`config.mk`:
```
export PLATFORM = ihp-sg13g2
export DESIGN_NAME = csr_pins_in
export DESIGN_NICKNAME = d
export VERILOG_FILES = /design/src/rtl/csr_pins_in.sv
export SDC_FILE = /design/constraint.sdc
export NUM_CORES = 1
export LEC_CHECK = 0
export BUFFER_PORTS_ARGS = -buffer_cell sg13g2_buf_2
export CAP_MARGIN = 20
export CORE_UTILIZATION = 45
export DETAILED_ROUTE_END_ITERATION = 16
export PLACE_DENSITY = 0.76
export SETUP_SLACK_MARGIN = 0.05
export SLEW_MARGIN = 20
export SYNTH_ARGS = -nofsm -noshare
export SYNTH_HDL_FRONTEND = slang
export SYNTH_SLANG_ARGS = --single-unit
```
`constraint.sdc`:
```
create_clock -name clk -period 2.68 [get_ports clk]
set_input_delay 0.536 -clock clk [delete_from_list [all_inputs] [get_ports clk]]
set_output_delay 0.536 -clock clk [all_outputs]
set_load 0.05 [all_outputs]
```
`src/rtl/csr_pins_in.sv`:
```
// csr_pins_in
//   CSR responder for COUNT external input pins (slide switches / keys). Each pin
//   passes through a 2-FF synchroniser, optional inversion, and a tick-based
//   debouncer. Rising edges of the debounced state are captured in sticky bits.
//   A maskable, registered level interrupt is raised while any enabled edge bit
//   is pending.
//
//   CSR map, relative to BASE_ADDR:
//     +0  STATE  debounced pin state, read-only (modify ops are accepted but ignored)
//     +1  EDGE   sticky rising edges; write and clear ops both clear where wdata=1
//     +2  IEN    interrupt enable; write / set / clear ops
//
// Ports
//   clk            system clock
//   rstn           asynchronous active-low reset
//   read           CSR read strobe
//   modify         CSR modify op: 001 write, 010 set, 011 clear, others no-op
//   wdata          CSR write operand
//   addr           CSR address
//   rdata          read data, zero when this block is not addressed (OR-combined bus)
//   valid          one of the three CSRs is addressed with read or a non-zero modify
//   pins           raw asynchronous pin inputs
//   irq            |(edge & ien), registered
//   AVOID_WARNING  constant 0, also absorbs the otherwise unused operand bits
module csr_pins_in #(
   parameter logic [11:0]      BASE_ADDR    = 12'hBC3,
   parameter int               COUNT        = 18,
   parameter logic [COUNT-1:0] INVERT       = '0,
   parameter int               TICK_CYCLES  = 50_000,
   parameter int               STABLE_TICKS = 4
) (
   input  logic             clk,
   input  logic             rstn,
   input  logic             read,
   input  logic [2:0]       modify,
   input  logic [31:0]      wdata,
   input  logic [11:0]      addr,
   output logic [31:0]      rdata,
   output logic             valid,
   input  logic [COUNT-1:0] pins,
   output logic             irq,
   output logic             AVOID_WARNING
);

   localparam int              TW          = $clog2(TICK_CYCLES);
   localparam logic [TW-1:0]   TICK_LAST   = TW'(TICK_CYCLES - 1);
   localparam logic [TW-1:0]   TICK_ONE    = TW'(1);
   localparam logic [3:0]      STABLE_LAST = 4'(STABLE_TICKS - 1);
   localparam logic [11:0]     ADDR_STATE  = BASE_ADDR;
   localparam logic [11:0]     ADDR_EDGE   = BASE_ADDR + 12'd1;
   localparam logic [11:0]     ADDR_IEN    = BASE_ADDR + 12'd2;
   localparam logic [2:0]      OP_WRITE    = 3'b001;
   localparam logic [2:0]      OP_SET      = 3'b010;
   localparam logic [2:0]      OP_CLEAR    = 3'b011;

   logic [COUNT-1:0]       sync1_r, sync2_r, state_r, edge_r, ien_r;
   logic [COUNT-1:0][3:0]  cnt_r;
   logic [TW-1:0]          tick_cnt_r;
   logic                   irq_r;

   logic                   tick_s;
   logic [COUNT-1:0]       state_next_s, edge_next_s, ien_next_s, edge_clr_s, wmask_s;
   logic [COUNT-1:0][3:0]  cnt_next_s;
   logic                   hit_state_s, hit_edge_s, hit_ien_s, valid_s;
   logic [31:0]            rdata_s;

   // Debounce sample strobe, one cycle per tick period.
   assign tick_s = (tick_cnt_r == TICK_LAST);

   // Per-bit debouncer: a bit flips only after STABLE_TICKS consecutive disagreeing ticks.
   always_comb begin
      state_next_s = state_r;
      cnt_next_s   = cnt_r;
      for (int i = 0; i < COUNT; i++) begin
         if (!tick_s) begin
            cnt_next_s[i] = cnt_r[i];
         end else if (sync2_r[i] == state_r[i]) begin
            cnt_next_s[i] = 4'd0;                 // any agreeing tick restarts the count
         end else if (cnt_r[i] == STABLE_LAST) begin
            state_next_s[i] = sync2_r[i];
            cnt_next_s[i]   = 4'd0;
         end else begin
            cnt_next_s[i] = cnt_r[i] + 4'd1;
         end
      end
   end

   // CSR decode, read mux and next-state for the writable registers.
   always_comb begin
      hit_state_s = (addr == ADDR_STATE);
      hit_edge_s  = (addr == ADDR_EDGE);
      hit_ien_s   = (addr == ADDR_IEN);
      valid_s     = rstn & (read | (modify != 3'b000)) & (hit_state_s | hit_edge_s | hit_ien_s);
      wmask_s     = wdata[COUNT-1:0];

      // Write and clear both behave as W1C on EDGE; set is ignored.
      if (hit_edge_s && ((modify == OP_WRITE) || (modify == OP_CLEAR))) begin
         edge_clr_s = wmask_s;
      end else begin
         edge_clr_s = '0;
      end
      // A rising edge in the same cycle as its clear wins.
      edge_next_s = (edge_r & ~edge_clr_s) | (state_next_s & ~state_r);

      ien_next_s = ien_r;
      if (hit_ien_s) begin
         case (modify)
            OP_WRITE: ien_next_s = wmask_s;
            OP_SET:   ien_next_s = ien_r | wmask_s;
            OP_CLEAR: ien_next_s = ien_r & ~wmask_s;
            default:  ien_next_s = ien_r;
         endcase
      end else begin
         ien_next_s = ien_r;
      end

      rdata_s = 32'd0;
      if (!valid_s) begin
         rdata_s = 32'd0;
      end else if (hit_state_s) begin
         rdata_s[COUNT-1:0] = state_r;
      end else if (hit_edge_s) begin
         rdata_s[COUNT-1:0] = edge_r;
      end else begin
         rdata_s[COUNT-1:0] = ien_r;
      end
   end

   // Synchroniser, tick counter, debouncer, edge/ien registers and irq.
   always_ff @(posedge clk or negedge rstn) begin
      if (!rstn) begin
         sync1_r    <= '0;
         sync2_r    <= '0;
         state_r    <= '0;
         cnt_r      <= '0;
         tick_cnt_r <= '0;
         edge_r     <= '0;
         ien_r      <= '0;
         irq_r      <= 1'b0;
      end else begin
         sync1_r    <= pins ^ INVERT;
         sync2_r    <= sync1_r;
         state_r    <= state_next_s;
         cnt_r      <= cnt_next_s;
         tick_cnt_r <= tick_s ? '0 : tick_cnt_r + TICK_ONE;
         edge_r     <= edge_next_s;
         ien_r      <= ien_next_s;
         irq_r      <= |(edge_next_s & ien_next_s);
      end
   end

   assign rdata         = rdata_s;
   assign valid         = valid_s;
   assign irq           = irq_r;
   assign AVOID_WARNING = &{1'b0, wdata};

endmodule

```
`ihp-sg13g2_excerpts/config.mk`:
```
# Excerpt of ihp-sg13g2/config.mk
# The design's config.mk overrides what is set with ?=.
export DONT_USE_CELLS += \
sg13g2_lgcp_1 \
sg13g2_sighold \
sg13g2_slgcp_1 \
sg13g2_dfrbp_2
export CORE_MARGIN ?= 17.5
export PLACE_DENSITY ?= 0.65
export MIN_ROUTING_LAYER    ?= Metal2
export MAX_ROUTING_LAYER    ?= Metal5
```
`ihp-sg13g2_excerpts/tech.lef`:
```
# Excerpt of ihp-sg13g2/lef/sg13g2_tech.lef
LAYER Metal2
  TYPE ROUTING ;
  DIRECTION VERTICAL ;
  PITCH 0.48 ;
  WIDTH 0.20 ;
END Metal2
LAYER Metal3
  TYPE ROUTING ;
  DIRECTION HORIZONTAL ;
  PITCH 0.42 ;
  WIDTH 0.20 ;
END Metal3
LAYER Metal4
  TYPE ROUTING ;
  DIRECTION VERTICAL ;
  PITCH 0.48 ;
  WIDTH 0.20 ;
END Metal4
LAYER Metal5
  TYPE ROUTING ;
  DIRECTION HORIZONTAL ;
  PITCH 0.42 ;
  WIDTH 0.20 ;
END Metal5
# Excerpt of ihp-sg13g2/lef/sg13g2_stdcell.lef
SITE CoreSite
  CLASS CORE ;
  SIZE 0.48 BY 3.78 ;
END CoreSite
```
`ihp-sg13g2_excerpts/setRC.tcl`:
```
# Excerpt of ihp-sg13g2/setRC.tcl
# Resistance in kohm and capacitance in pF, per um of wire. Final timing uses extracted values instead.
set_layer_rc -layer Metal2 -resistance 2.53519E-03 -capacitance 1.69121E-04
set_layer_rc -layer Metal3 -resistance 1.54329E-03 -capacitance 1.82832E-04
set_layer_rc -layer Metal4 -resistance 6.31424E-04 -capacitance 1.66454E-04
set_layer_rc -layer Metal5 -resistance 6.84051E-04 -capacitance 8.57431E-05
set_wire_rc -signal -resistance 2.07259E-03 -capacitance 1.73072E-04
set_wire_rc -clock -resistance 2.48603E-03 -capacitance 1.44812E-04
```
`ihp-sg13g2_excerpts/cells.lib`:
```
/* Excerpt of the cell library that the flow read, with its values unchanged. It holds, for a
   selection of cell families, the type with the most instances after synthesis of run 1. It also
   covers part of the worst setup path after synthesis of run 1. Some of that path's arcs have their
   delay table, with only the index points near the path's slews and loads. Where several tables fit
   an arc's edges, the slowest sets its delay; tables that set no delay on this path are left out.
   Everything else is left out. */
/* ihp-sg13g2/lib/sg13g2_stdcell_typ_1p20V_25C.lib */
library (sg13g2_stdcell_typ_1p20V_25C) {
  delay_model : table_lookup;
  capacitive_load_unit (1,pf);
  leakage_power_unit : "1pW";
  time_unit : "1ns";
  voltage_unit : "1V";
  nom_temperature : 25;
  nom_voltage : 1.2;
  operating_conditions (sg13g2_stdcell_typ_1p20V_25C) {
    process : 1;
    temperature : 25;
    voltage : 1.2;
  }
  lu_table_template (TIMING_DELAY_7x7ds1) {
    variable_1 : input_net_transition;
    variable_2 : total_output_net_capacitance;
  }
  cell (sg13g2_buf_8) {
    area : 23.5872;
    pin (X) {
      direction : "output";
      function : "A";
      timing () {
        related_pin : "A";
        timing_sense : positive_unate;
        timing_type : combinational;
        cell_rise (TIMING_DELAY_7x7ds1) {
          index_1 ("0.0186, 0.0966");
          index_2 ("0.001, 0.1872, 0.312");
          values ( \
            "0.0558704, 0.128711, 0.172578", \
            "0.0936785, 0.167695, 0.211413" \
          );
        }
      }
    }
    pin (A) {
      direction : "input";
      capacitance : 0.00856578;
    }
  }
  cell (sg13g2_dfrbpq_1) {
    area : 48.9888;
    cell_leakage_power : 510.516;
    pin (Q) {
      direction : "output";
      function : "IQ";
    }
    pin (CLK) {
      direction : "input";
      capacitance : 0.00276968;
    }
    pin (D) {
      direction : "input";
      capacitance : 0.00141962;
    }
    pin (RESET_B) {
      direction : "input";
      capacitance : 0.00508666;
    }
    ff (IQ,IQN) {
      clear : "RESET_B'";
      clocked_on : "CLK";
      next_state : "D";
    }
  }
  cell (sg13g2_inv_1) {
    area : 5.4432;
    cell_leakage_power : 63.0032;
    pin (Y) {
      direction : "output";
      function : "!(A)";
    }
    pin (A) {
      direction : "input";
      capacitance : 0.00286745;
    }
  }
  cell (sg13g2_mux2_1) {
    area : 18.144;
    pin (X) {
      direction : "output";
      function : "(!S*A0)+(S*A1)";
      timing () {
        related_pin : "S";
        timing_sense : positive_unate;
        timing_type : combinational;
        when : "(!A0 * A1)";
        cell_rise (TIMING_DELAY_7x7ds1) {
          index_1 ("0.0186, 0.0966");
          index_2 ("0.001, 0.0234");
          values ( \
            "0.0808728, 0.150152", \
            "0.113414, 0.183284" \
          );
        }
      }
    }
    pin (A0) {
      direction : "input";
      capacitance : 0.00278055;
    }
    pin (A1) {
      direction : "input";
      capacitance : 0.00288461;
    }
    pin (S) {
      direction : "input";
      capacitance : 0.00505031;
    }
  }
  cell (sg13g2_nand2_1) {
    area : 7.2576;
    cell_leakage_power : 81.2456;
    pin (Y) {
      direction : "output";
      function : "!(A*B)";
      timing () {
        related_pin : "B";
        timing_sense : negative_unate;
        timing_type : combinational;
        cell_fall (TIMING_DELAY_7x7ds1) {
          index_1 ("0.0186, 0.0966, 0.174");
          index_2 ("0.001, 0.0234, 0.039");
          values ( \
            "0.0350609, 0.128175, 0.191859", \
            "0.0596944, 0.16506, 0.229528", \
            "0.0739712, 0.196359, 0.264002" \
          );
        }
      }
    }
    pin (A) {
      direction : "input";
      capacitance : 0.00288593;
    }
    pin (B) {
      direction : "input";
      capacitance : 0.00297812;
    }
  }
  cell (sg13g2_nor2_1) {
    area : 7.2576;
    cell_leakage_power : 82.9235;
    pin (Y) {
      direction : "output";
      function : "!(A+B)";
      timing () {
        related_pin : "B";
        timing_sense : negative_unate;
        timing_type : combinational;
        cell_fall (TIMING_DELAY_7x7ds1) {
          index_1 ("0.0186, 0.0966");
          index_2 ("0.001, 0.0234, 0.039");
          values ( \
            "0.0219387, 0.0737406, 0.108211", \
            "0.0431965, 0.119781, 0.157191" \
          );
        }
      }
    }
    pin (A) {
      direction : "input";
      capacitance : 0.00304068;
    }
    pin (B) {
      direction : "input";
      capacitance : 0.00291906;
    }
  }
  cell (sg13g2_o21ai_1) {
    area : 9.072;
    cell_leakage_power : 126.64;
    pin (Y) {
      direction : "output";
      function : "!((A1+A2)*B1)";
    }
    pin (A1) {
      direction : "input";
      capacitance : 0.00337155;
    }
    pin (A2) {
      direction : "input";
      capacitance : 0.0033406;
    }
    pin (B1) {
      direction : "input";
      capacitance : 0.00320963;
    }
  }
}
```
After elaboration in Yosys (flattened, before gate mapping)
Index checks and enable logic that the tools add are counted.
{"block": "classes", "n_addsub": 19, "eq_ne": 43, "mux": 97, "bitwise": 14, "reduce_logical": 4}
{"operator": "4-bit 2-to-1 mux", "n": 36}
{"operator": "18-bit 2-to-1 mux", "n": 5}
{"operator": "4-bit by 1-bit adder with 4-bit output, second input constant", "n": 18}
{"operator": "18-bit AND", "n": 4}
{"operator": "4-bit by 2-bit == test with 1-bit output, second input constant", "n": 18}
{"operator": "1-bit 2-to-1 mux", "n": 54}
{"operator": "18-bit inverter", "n": 3}
{"operator": "18-bit case mux with 3 select lines", "n": 1}
{"operator": "12-bit == test, second input constant", "n": 3}
{"operator": "18-bit OR", "n": 2}
{"operator": "1-bit == test", "n": 18}
{"operator": "18-bit OR reduction", "n": 1}
{"operator": "16-bit by 1-bit adder with 16-bit output, second input constant", "n": 1}
{"operator": "16-bit == test, second input constant", "n": 1}
{"operator": "16-bit 2-to-1 mux", "n": 1}
{"operator": "3-bit by 2-bit == test with 1-bit output, second input constant", "n": 2}
{"operator": "3-bit by 1-bit == test with 1-bit output, second input constant", "n": 1}
{"operator": "1-bit OR", "n": 3}
{"operator": "3-bit nonzero test", "n": 1}
{"operator": "1-bit AND", "n": 2}
{"operator": "1-bit logical AND", "n": 1}
{"operator": "1-bit logical OR", "n": 1}
{"block": "totals", "reg_bits": 179, "in_bits": 68, "elab_cells": 202}

Logic depth before layout (Yosys ltp)
Gate-level depths: netlist of run 1.
{"block": "logic_depth", "ltp_word": 9, "depth_mapped": 10}

Worst setup path after synthesis of run 1
OpenSTA, ideal clock, no wires.
{"block": "synth_timing", "path_kind": "input -> output", "start": "input port addr[6]", "end": "output port rdata[12]", "arrival_time_ps": 1957, "t_required_ps": 2144, "slack_ps": 187, "cell_stages": 10, "n_path_buf": 3, "path_cell_list": "nor2b_1 and4_1 buf_4 nand2_1 nor3_1 buf_4 buf_8 mux2_1 nor2_1 nor3_1"}
{"block": "synth_between", "elab_chain_len": 5, "word_cells_on_any_way": 9}
{"item": "from (decl)", "line": "37", "source": "input logic [11:0] addr,"}
{"item": "12-bit == test (on tied branches)", "line": "90, 91"}
{"item": "1-bit OR (2 in series)", "line": "93", "source": "valid_s = rstn & (read | (modify != 3'b000)) & (hit_state_s | hit_edge_s | hit_ien_s);"}
{"item": "1-bit AND", "line": "93"}
{"item": "18-bit 2-to-1 mux *", "line": "118", "source": "if (!valid_s) begin"}
{"item": "to (decl)", "line": "38", "source": "output logic [31:0] rdata,"}
Every way passes the cells marked *; elsewhere a longest branch is shown, timed or not.

Worst setup path after layout of run 1
{"block": "layout_timing", "start": "input port addr[6]", "end": "output port rdata[17]"}
The elaborated chain is that of the path after synthesis.

The excerpt's cells in the synthesized netlist of run 1
{"cell_type": "dfrbpq_1", "n": 179, "area_um2": 8769.0}
{"cell_type": "o21ai_1", "n": 141, "area_um2": 1279.2}
{"cell_type": "nor2_1", "n": 97, "area_um2": 704.0}
{"cell_type": "nand2_1", "n": 92, "area_um2": 667.7}
{"cell_type": "inv_1", "n": 65, "area_um2": 353.8}
{"cell_type": "mux2_1", "n": 37, "area_um2": 671.3}
{"cell_type": "buf_8", "n": 1, "area_um2": 23.6}
{"cell_type": "types not in the excerpt (27)", "n": 394, "area_um2": 3978.4}
{"cell_type": "total", "n": 1006, "area_um2": 16446.9}

Cell delays on the worst setup path before layout of run 1
OpenSTA, ideal clock, no wires.
{"block": "synth_path_start", "path_kind": "input -> output", "port_arrival_ns": 0.5360}
{"cell_type": "nor2b_1", "arc": "B_N -> Y", "edges": "rise -> rise", "input_transition_ns": 0.0000, "fanout": 2, "load_pF": 0.0057, "cell_delay_ns": 0.0913}
{"cell_type": "and4_1", "arc": "C -> X", "edges": "rise -> rise", "input_transition_ns": 0.0652, "fanout": 1, "load_pF": 0.0039, "cell_delay_ns": 0.1632}
{"cell_type": "buf_4", "arc": "A -> X", "edges": "rise -> rise", "input_transition_ns": 0.0424, "fanout": 9, "load_pF": 0.0272, "cell_delay_ns": 0.1051}
{"cell_type": "nand2_1", "arc": "B -> Y", "edges": "rise -> fall", "input_transition_ns": 0.0448, "fanout": 4, "load_pF": 0.0108, "cell_delay_ns": 0.0861}
{"cell_type": "nor3_1", "arc": "C -> Y", "edges": "fall -> rise", "input_transition_ns": 0.0871, "fanout": 1, "load_pF": 0.0039, "cell_delay_ns": 0.1030}
{"cell_type": "buf_4", "arc": "A -> X", "edges": "rise -> rise", "input_transition_ns": 0.0975, "fanout": 9, "load_pF": 0.0495, "cell_delay_ns": 0.1531}
{"cell_type": "buf_8", "arc": "A -> X", "edges": "rise -> rise", "input_transition_ns": 0.0671, "fanout": 10, "load_pF": 0.0510, "cell_delay_ns": 0.0991}
{"cell_type": "mux2_1", "arc": "S -> X", "edges": "rise -> rise", "input_transition_ns": 0.0404, "fanout": 1, "load_pF": 0.0030, "cell_delay_ns": 0.0962}
{"cell_type": "nor2_1", "arc": "B -> Y", "edges": "rise -> fall", "input_transition_ns": 0.0325, "fanout": 1, "load_pF": 0.0028, "cell_delay_ns": 0.0303}
{"cell_type": "nor3_1", "arc": "C -> Y", "edges": "fall -> rise", "input_transition_ns": 0.0307, "fanout": 1, "load_pF": 0.0500, "cell_delay_ns": 0.4934}
{"block": "synth_capture", "arrival_time_ns": 1.9568, "t_required_ns": 2.1440, "slack_ns": 0.1872}

==> results of run 1 <==
==> cell families after synthesis <==
logic type,synth area share (%)
AND/OR/NAND/NOR,22.8
AO/OA/AOI/OAI,10.6
flip-flops,53.3
buffers and inverters,6.28
multiplexers,4.08
XOR/XNOR,2.91
other,0.0441
==> per-layer routing <==
| metal | up-vias | GRT usage, % | part of all wire, % |
|---|---|---|---|
| Metal4 | 2 | 0.197 | 4.3 |
| Metal5 | - | 0 | 0.11 |
| Metal1 | 3865 | - | - |
| Metal2 | 3381 | 19.9 | 53 |
| Metal3 | 241 | 12.3 | 42 |
==> synth_stat cells, types with 3 or more instances <==
cell	n
dfrbpq_1	179
nor4_1	30
o21ai_1	141
buf_1	50
and4_1	4
nor3_1	52
nand3_1	26
xnor2_1	26
inv_1	65
and2_1	4
nor2_1	97
or2_1	7
and3_1	3
buf_2	21
xor2_1	7
nand2b_1	40
a21oi_1	24
mux2_1	37
nand4_1	36
buf_4	7
nor2b_1	21
or4_1	6
nand2_1	92
a22oi_1	16
a21o_1	4
==> worst max-delay path by stage <==
stage | slack, ns | from | to
floorplan | 0.19 | addr[6] | rdata[12]
global placement | 0.10 | addr[6] | rdata[17]
detailed placement | 0.09 | addr[6] | rdata[17]
CTS | 0.08 | addr[6] | rdata[17]
global route | 0.02 | addr[9] | rdata[17]
finish | 0.17 | addr[6] | rdata[17]
==> power by group through the flow <==
stage | Sequential (mW) | Combinational, mW | Clock [mW]
global placement | 3.59 | 0.153 | 0
finish | 3.56 | 0.158 | 2.64
CTS | 3.56 | 0.157 | 2.66
floorplan | 3.59 | 0.0748 | 0
detailed placement | 3.59 | 0.156 | 0
global route | 3.56 | 0.173 | 2.79
==> state kept, by name, indices dropped and copies added (netlist names) <==
| name | count |
|---|---|
| cnt_r | 72 |
| edge_r | 18 |
| ien_r | 18 |
| state_r | 18 |
| sync1_r | 18 |
| sync2_r | 18 |
| tick_cnt_r | 16 |
| irq | 1 |
==> worst max-delay path, stage by stage <==
cell	delay [ns]
buf_2	0.05
nor2b_1	0.11
and4_1	0.18
nand2_1	0.11
nor3_1	0.15
buf_1	0.19
buf_2	0.17
mux2_1	0.13
nor2_1	0.04
nor3_1	0.12
buf_2	0.19
==> repair_timing <==
action / 4_1_cts / 5_1_grt
setup buffers: 0 / 2
setup endpoints to repair: 0 / 10
endpoints found under the hold margin: 0 / 0
resized for setup: 0 / 4
==> per-stage QoR <==
| stage | utilization [%] | hold slack, ns |
|---|---|---|
| after floorplan | - | 0.184 |
| after global placement | 47.8 | 0.184 |
| after detailed placement | 47.8 | 0.184 |
| after CTS | 52.1 | 0.192 |
| after global routing | 52.3 | 0.164 |
| final | 52.3 | 0.191 |
==> final cells by class <==
type                    instances  area, µm²
clock buffers                  49       1500
clock inverters                13       70.8
fillers                      1960      17200
inverters                      65        354
multi-input cells             682       6660
flip-flops and latches        179       8770
tie cells                      15        109
repair buffers                163       1350
==> metrics.md, run 1 <==
| Metric | Value |
|---|---|
| Commonest non-fill, non-tap cell in the layout | `dfrbpq_1` |
| DRT antenna net count | `0` |
| Logic pwr share | `2.5%` |
| Fin. Hold Viols | `0` |
| Die height | `226 µm` |
| WHS Endpoint | `sync2_r[4]` |
| Final worst setup slack | `0.166 ns` |
| Ports | `103` |
| # rows | `50` |
| CTS Sinks | `179` |
| Pre-CTS setup slack | `0.0906 ns` |
| Crit. End Element | `primary output` |
| Post-synth cell types | `34` |
| Clock share of power | `41.5%` |
| Via count | `7489` |
| Worst Clk Skew | `0.0204 ns` |
| Placed Cells | `1102` |
| Clock root buffer | `buf_8` |
| Layout cell share with drive strength beyond 1 | `11.7%` |
| Synth top area cells | `dfrbpq_1 (53%), o21ai_1 (7.8%), nor2_1 (4.3%), mux2_1 (4.1%), nand2_1 (4.1%)` |
| Via/cell ratio | `6.42` |
| Area leader, netlist | `dfrbpq_1` |
| Worst Hold Launch | `sync1_r[4]` |
| Wl on Metal2 | `16.1 mm` |
| CTS Hold Buffers Added | `0` |
| Syn_area_per_cell | `16.3 µm²` |
| Crit Reg-Reg Endpoint | `cnt_r[55]` |
| Remaining DRCs | `0` |
| Drt pass-1 iters | `5` |
| Worst reg-to-reg setup slack | `0.67 ns` |
| Ys Warns | `1` |
| DR WL Metal3 | `12.7 mm` |
| Pwr dens | `338 nW/µm²` |
| FF-to-FF Start | `tick_cnt_r[0]` |
| Fin nets | `1223` |
| Max-fanout violation count | `1` |
| TritonCTS Buffers | `49` |
| Status | `complete, but fails checks` |
| Period utilization | `93.8%` |
| Initial antenna violation count | `0` |
| WP data arrival | `1.98 ns` |
| Hold Path Depth | `0` |
| CP Data Required Time | `2.14 ns` |
| Setup Crit Path Kind | `in2out` |
| Final Wtd Congestion | `0.473` |
| DIE AREA | `51200 µm²` |
| Initial drt markers | `398` |
| Metal4 routed WL | `1.29 mm` |
| Peak VDD IR | `11.4 mV` |
| Mapped Cells | `1006` |
| Die width | `226 µm` |
| Design area | `18800 µm²` |
| RSZ-0062 raised after global routing | `yes` |
| PortBufs | `73` |
| First-pass GRT wire length | `48.3 mm` |
| Total GRT Usage | `7.89%` |
| Max-cap viol count | `0` |
| TritonCTS clock tree | `done` |
| Worst Setup Start Kind | `input port` |
| N_diodes | `0` |
| Largest net degree at the start of global routing | `17` |
| Most frequent cells in the layout | `dfrbpq_1 (179), o21ai_1 (141), nor2_1 (97), nand2_1 (92), buf_1 (84)` |
| Total power | `6.36 mW` |
| Finished Layout Cells | `1166` |
| DP Wirelength | `22.3 mm` |
| Sequential Power Share | `56.0%` |
| Worst Tran Pin Value | `0.454 ns` |
| Routed WL | `30.1 mm` |
| Tap Cells | `0` |
| Placed Area | `17200 µm²` |
| H-tree depth | `5` |
| Area Overhead vs Synth | `14.4%` |
| Post-Syn Area | `16400 µm²` |
| Clock tree buffer depth | `3` |
| Switch share | `15.3%` |
| Minimum clock period | `2.51 ns` |
| Starting Density | `45.7%` |
| Post-synthesis sequential area ratio | `53.3%` |
| #FFs+latches synth | `179` |
| Reg clk slew, reported paths | `0.03 ns` |
| Slew Limit Fails | `0` |
| Top_reg_cell synth | `dfrbpq_1` |
| Sw Pwr | `0.972 mW` |
| Vias in the first global route | `7557` |
| Wirelength per Cell | `25.8 µm` |
| Core Region | `36000 µm²` |
| Setup Viol. Count Final | `0` |
| Top cell type's share of synthesized area | `53.3%` |
| Hold Path Class | `reg2reg` |
| Violated checks | `fanout limit` |
| Internal Power | `5.39 mW` |
| Leak | `1190 nW` |
| R2R depth | `10` |
| Crit Path Max Fanout | `6` |
| Relative slew slack | `81.9%` |
| Worst-skew pair later-pin latency | `0.38 ns` |
| FMAX | `398 MHz` |
| Overflow after GRT | `0` |
| Fin Setup TNS | `0 ns` |
Note: power is estimated with default switching activity, not from simulation.
==> inputs of run 2 (changes only) <==
clock period = 2.5 ns   (was 2.68 ns; I/O delays follow)
==> metrics.md, run 2 (synthesized netlist as in run 1, its figures left out) <==
| Metric | Value |
|---|---|
| Status | `complete, but fails checks` |
| Violated checks | `fanout limit` |
| TritonCTS clock tree | `done` |
| Total power | `6.79 mW` |
| Ports | `103` |
| Clock share of power | `41.3%` |
| Clock tree buffer depth | `3` |
| Routed WL | `29.8 mm` |
| Fin nets | `1225` |
| DRT antenna net count | `0` |
| Pre-CTS setup slack | `0.0447 ns` |
| Slew Limit Fails | `0` |
| N_diodes | `0` |
| Wirelength per Cell | `25.5 µm` |
| Die height | `226 µm` |
| Fin. Hold Viols | `0` |
| Switch share | `15.0%` |
| Clock root buffer | `buf_8` |
| CTS Sinks | `179` |
| Internal Power | `5.77 mW` |
| Minimum clock period | `2.35 ns` |
| Total GRT Usage | `7.62%` |
| Setup Viol. Count Final | `0` |
| Filler instances | `1994` |
| Pwr dens | `361 nW/µm²` |
| Max-fanout violation count | `1` |
| Crit. End Element | `primary output` |
| Worst Clk Skew | `0.00945 ns` |
| Biggest register | `cnt_r` |
| Reg clk slew, reported paths | `0.03 ns` |
| Sw Pwr | `1.02 mW` |
| Drt pass-1 iters | `4` |
| Sequential Power Share | `56.2%` |
| Largest net degree at the start of global routing | `17` |
| Tap Cells | `0` |
| Overflow after GRT | `0` |
| Post-CTS setup buffer count | `0` |
| DIE AREA | `51200 µm²` |
| Via/cell ratio | `6.32` |
| Final worst setup slack | `0.148 ns` |
| TritonCTS Buffers | `49` |
| Final Wtd Congestion | `0.467` |
| Setup Crit Path Kind | `in2out` |
| RSZ-0062 raised after global routing | `no` |
| Crit Path Max Fanout | `6` |
| Vias in the first global route | `7387` |
| Worst Tran Pin Value | `0.393 ns` |
| FMAX | `425 MHz` |
| Worst Setup Start Kind | `input port` |
| Hold Path Class | `reg2reg` |
| Starting Density | `45.7%` |
| Initial antenna violation count | `0` |
| Remaining DRCs | `0` |
| Most frequent cells in the layout | `dfrbpq_1 (179), o21ai_1 (141), nor2_1 (97), nand2_1 (92), buf_1 (85)` |
| Peak VDD IR | `4.70 mV` |
| PortBufs | `73` |
| Period utilization | `94.1%` |
| Leak | `1190 nW` |
| Post-layout util | `52.2%` |
| WP data arrival | `1.85 ns` |
| Worst reg-to-reg setup slack | `0.61 ns` |
| Flip-flop count of the largest register after layout | `72` |
| Max-cap viol count | `0` |
| CP Data Required Time | `2.00 ns` |
| Fin Setup TNS | `0 ns` |
| H-tree depth | `5` |
| Initial drt markers | `410` |
| Commonest non-fill, non-tap cell in the layout | `dfrbpq_1` |
| Relative slew slack | `84.3%` |
| Worst-skew pair later-pin latency | `0.38 ns` |
| Layout cell share with drive strength beyond 1 | `11.6%` |
| Core Region | `36000 µm²` |
| # rows | `50` |
| Via count | `7377` |
| Area Overhead vs Synth | `14.3%` |
| First-pass GRT wire length | `46.6 mm` |
| CTS Hold Buffers Added | `0` |
| DP Wirelength | `22.5 mm` |
| Logic pwr share | `2.5%` |
| Final hold slack | `0.191 ns` |
| Die width | `226 µm` |
[run 2: cell types whose count changed in the layout (fill, tap and decap cells not counted)]
cell and delta:
buf_1 +1, buf_2 +2, buf_8 -1, nor3_1 +2
nor3_2 -2
[run 2: cell type report]
class,count,area (µm²),area share [%]
multi-input cells,682,6650,35.3
tie cells,15,109,0.579
inverters,65,354,1.88
repair buffers,165,1350,7.20
clock inverters,13,70.8,0.376
flip-flops and latches,179,8770,46.6
clock buffers,49,1500,8.00
[run 2: path summary, 6_finish.rpt]
check,startpoint,cells past startpoint,end
worst max-delay path,addr[6],11,rdata[8]
worst min-delay path,sync1_r[11],0,sync2_r[11]
worst max register to register,tick_cnt_r[1],9,cnt_r[54]
worst min register to register,sync1_r[11],0,sync2_r[11]
max in group asynchronous,rstn,6,edge_r[13]
min in group asynchronous,rstn,1,sync1_r[2]
[run 2: metrics by stage]
stage	instance area, µm²	std cells
final	18800	1168
after global placement	17200	1106
after detailed placement	17200	1106
after global routing	18800	1168
after floorplan	16500	1020
after CTS	18800	1168
[run 2: timing repair]
action                     CTS  global route
setup endpoints to repair    1             4
resized for setup            1             3
pin swaps                    0             0
[run 2: critical path, stage by stage]
cell and delay [ns]:
buf_2 0.05, nor2b_1 0.11, and4_1 0.19, nand2_1 0.08, nor3_2 0.11, buf_2 0.15
buf_2 0.15, mux2_1 0.18, nor2_1 0.10, nor3_1 0.08, buf_2 0.15
[run 2: routing by layer]
layer | up-vias | part of all wire [%] | GRT usage (%) | routed length [µm]
Metal4 | 2 | 3.3 | 0.0599 | 975
Metal2 | 3321 | 54 | 19.6 | 16200
Metal3 | 189 | 42 | 11.7 | 12600
Metal5 | - | 0.040 | 0 | 12
Metal1 | 3865 | - | - | -
[run 2: power groups by stage]
stage	Combinational [mW]	Clock (mW)	Sequential (mW)
3_5_place_dp	0.167	0	3.85
3_3_place_gp	0.164	0	3.85
5_1_grt	0.184	2.96	3.82
6_report	0.169	2.81	3.82
4_1_cts	0.168	2.83	3.82
2_1_floorplan	0.0802	0	3.84
==> inputs of run 3 (changes only) <==
CTS_BUF_LIST = sg13g2_buf_2   (was default)
==> metrics.md, run 3 (synthesized netlist as in run 1, its figures left out) <==
| Metric | Value |
|---|---|
| Worst Setup Start Kind | `input port` |
| Routed WL | `29.4 mm` |
| Worst Path Buf+Inv | `4` |
| Global route hottest layer | `Metal2` |
| Initial antenna violation count | `1` |
| Most frequent cells in the layout | `dfrbpq_1 (179), o21ai_1 (141), buf_2 (127), nor2_1 (97), nand2_1 (92)` |
| TritonCTS clock tree | `done` |
| Metal2 Use GR | `19.2%` |
| Internal Power | `4.23 mW` |
| Placed Area | `17200 µm²` |
| Post-CTS setup buffer count | `0` |
| CTS Sinks | `179` |
| DRT antenna net count | `0` |
| DIE AREA | `51200 µm²` |
| DP Wirelength | `22.5 mm` |
| Reg clk slew, reported paths | `0.07 ns` |
| Remaining DRCs | `0` |
| Switch share | `15.6%` |
| Most frequent CP cell | `buf_2` |
| Hold Path Class | `in2reg` |
| FF-to-FF Start | `tick_cnt_r[0]` |
| Slowest CP cell | `and4_1` |
| Layout cell share with drive strength beyond 1 | `11.6%` |
| Drt pass-1 iters | `5` |
| CP Data Required Time | `2.00 ns` |
| Pwr dens | `282 nW/µm²` |
| CP startpoint | `addr[6]` |
| Crit-path cells | `buf_2 -> nor2b_1 -> and4_1 -> nand2_1 -> nor3_2 -> buf_2 -> buf_2 -> mux2_1 -> nor2_1 -> nor3_1 -> buf_2` |
| Via/cell ratio | `6.31` |
| Flip-flop count of the largest register after layout | `72` |
| Die width | `226 µm` |
| Setup Crit Path Kind | `in2out` |
| Worst Hold Launch | `pins[10]` |
| Period utilization | `93.4%` |
| Minimum clock period | `2.33 ns` |
| Die height | `226 µm` |
| Sequential Power Share | `75.5%` |
| First-pass GRT wire length | `46.1 mm` |
| Wirelength per Cell | `25.2 µm` |
| Peak VDD IR | `5.52 mV` |
| Crit. End Element | `primary output` |
| Max-fanout violation count | `1` |
| Worst Clk Skew | `0.0195 ns` |
| Area Overhead vs Synth | `7.90%` |
| N_diodes | `0` |
| Fin nets | `1225` |
| Overflow after GRT | `0` |
| Ports | `103` |
| Violated checks | `fanout limit` |
| # rows | `50` |
| WP data arrival | `1.83 ns` |
| Leak | `1210 nW` |
| Fin Setup TNS | `0 ns` |
| Via count | `7366` |
| Fin. Hold Viols | `0` |
| Tap Cells | `0` |
| Clock share of power | `21.2%` |
| H-tree depth | `5` |
| Max-cap viol count | `0` |
| Crit-path leading delay family | `simple AND/OR/NAND/NOR gates` |
| Relative slew slack | `84.0%` |
| Total GRT Usage | `7.52%` |
| Setup Viol. Count Final | `0` |
| PortBufs | `73` |
| Vias in the first global route | `7344` |
| Biggest register | `cnt_r` |
| Clock root buffer | `buf_2` |
| Status | `complete, but fails checks` |
| RSZ-0062 raised after global routing | `no` |
| Starting Density | `45.7%` |
| Crit Path Max Fanout | `6` |
| GRT Metal3 Usage | `11.7%` |
| Commonest non-fill, non-tap cell in the layout | `dfrbpq_1` |
| Sw Pwr | `0.780 mW` |
| Worst-skew pair later-pin latency | `0.44 ns` |
| Slew Limit Fails | `0` |
| TritonCTS Buffers | `49` |
| Largest net degree at the start of global routing | `17` |
| Core Region | `36000 µm²` |
| Design area | `17700 µm²` |
| FMAX | `428 MHz` |
| Initial drt markers | `410` |
| Max incr delay on CP | `0.19 ns` |
| GR Layer Usage Metal4 | `0%` |
| Clock tree buffer depth | `3` |
| Logic pwr share | `3.4%` |
| Final Wtd Congestion | `0.467` |
| Worst Tran Pin Value | `0.400 ns` |
==> run 3: cell types whose count changed in the layout (fill, tap and decap cells not counted) <==
| cell | before | now |
|---|---|---|
| buf_16 | 16 | 0 |
| buf_2 | 78 | 127 |
| buf_8 | 33 | 0 |
==> run 3: per-layer routing <==
metal / vias to the layer above / routed length [µm]
Metal1: 3842 / -
Metal2: 3320 / 15800
Metal3: 198 / 12600
Metal4: 6 / 991
Metal5: - / 34
==> run 3: area by class of cell <==
class                      count  area, µm²
clock buffer                  49        445
timing repair buffer         165       1350
sequential                   179       8770
inverter                      65        354
fill                        2104      18300
clock inverter                13       70.8
tie                           15        109
multi-input combinational    682       6650
==> run 3: repair_timing <==
| action | in CTS | in global routing |
|---|---|---|
| gates resized for setup | 1 | 3 |
| cloned | 0 | 0 |
| hold endpoints to repair | 0 | 0 |
| endpoints found under the setup margin | 2 | 3 |
| hold buffers | 0 | 0 |
| pin swaps | 0 | 0 |
==> run 3: per-stage QoR <==
step | hold WS [ns] | total power [mW] | worst slack [ns] | std cells | utilization [%]
finish | 0.141 | 5.01 | 0.165 | 1168 | 49.3
global placement | 0.184 | 4.01 | 0.0695 | 1106 | 47.8
floorplan | 0.184 | 3.92 | 0.0792 | 1020 | -
detailed placement | 0.184 | 4.01 | 0.0447 | 1106 | 47.8
global route | 0.0524 | 5.15 | 0.0657 | 1168 | 49.3
CTS | 0.117 | 5.01 | 0.108 | 1168 | 49.2
==> run 3: power groups by stage <==
| stage | Combinational [mW] | Clock [mW] | Sequential, mW |
|---|---|---|---|
| floorplan | 0.0802 | 0 | 3.84 |
| global placement | 0.164 | 0 | 3.85 |
| detailed placement | 0.167 | 0 | 3.85 |
| CTS | 0.168 | 1.07 | 3.78 |
| global route | 0.184 | 1.20 | 3.77 |
| finish | 0.168 | 1.06 | 3.78 |
==> run 3: path summary, 6_finish.rpt <==
kind	cells after the start	endpoint	slack [ns]
max in group asynchronous	6	edge_r[13]	1.00
max reg2reg	9	cnt_r[51]	0.60
max	11	rdata[8]	0.17
min	1	sync1_r[10]	0.14
min reg2reg	0	sync2_r[15]	0.20
min in group asynchronous	1	sync1_r[2]	0.30
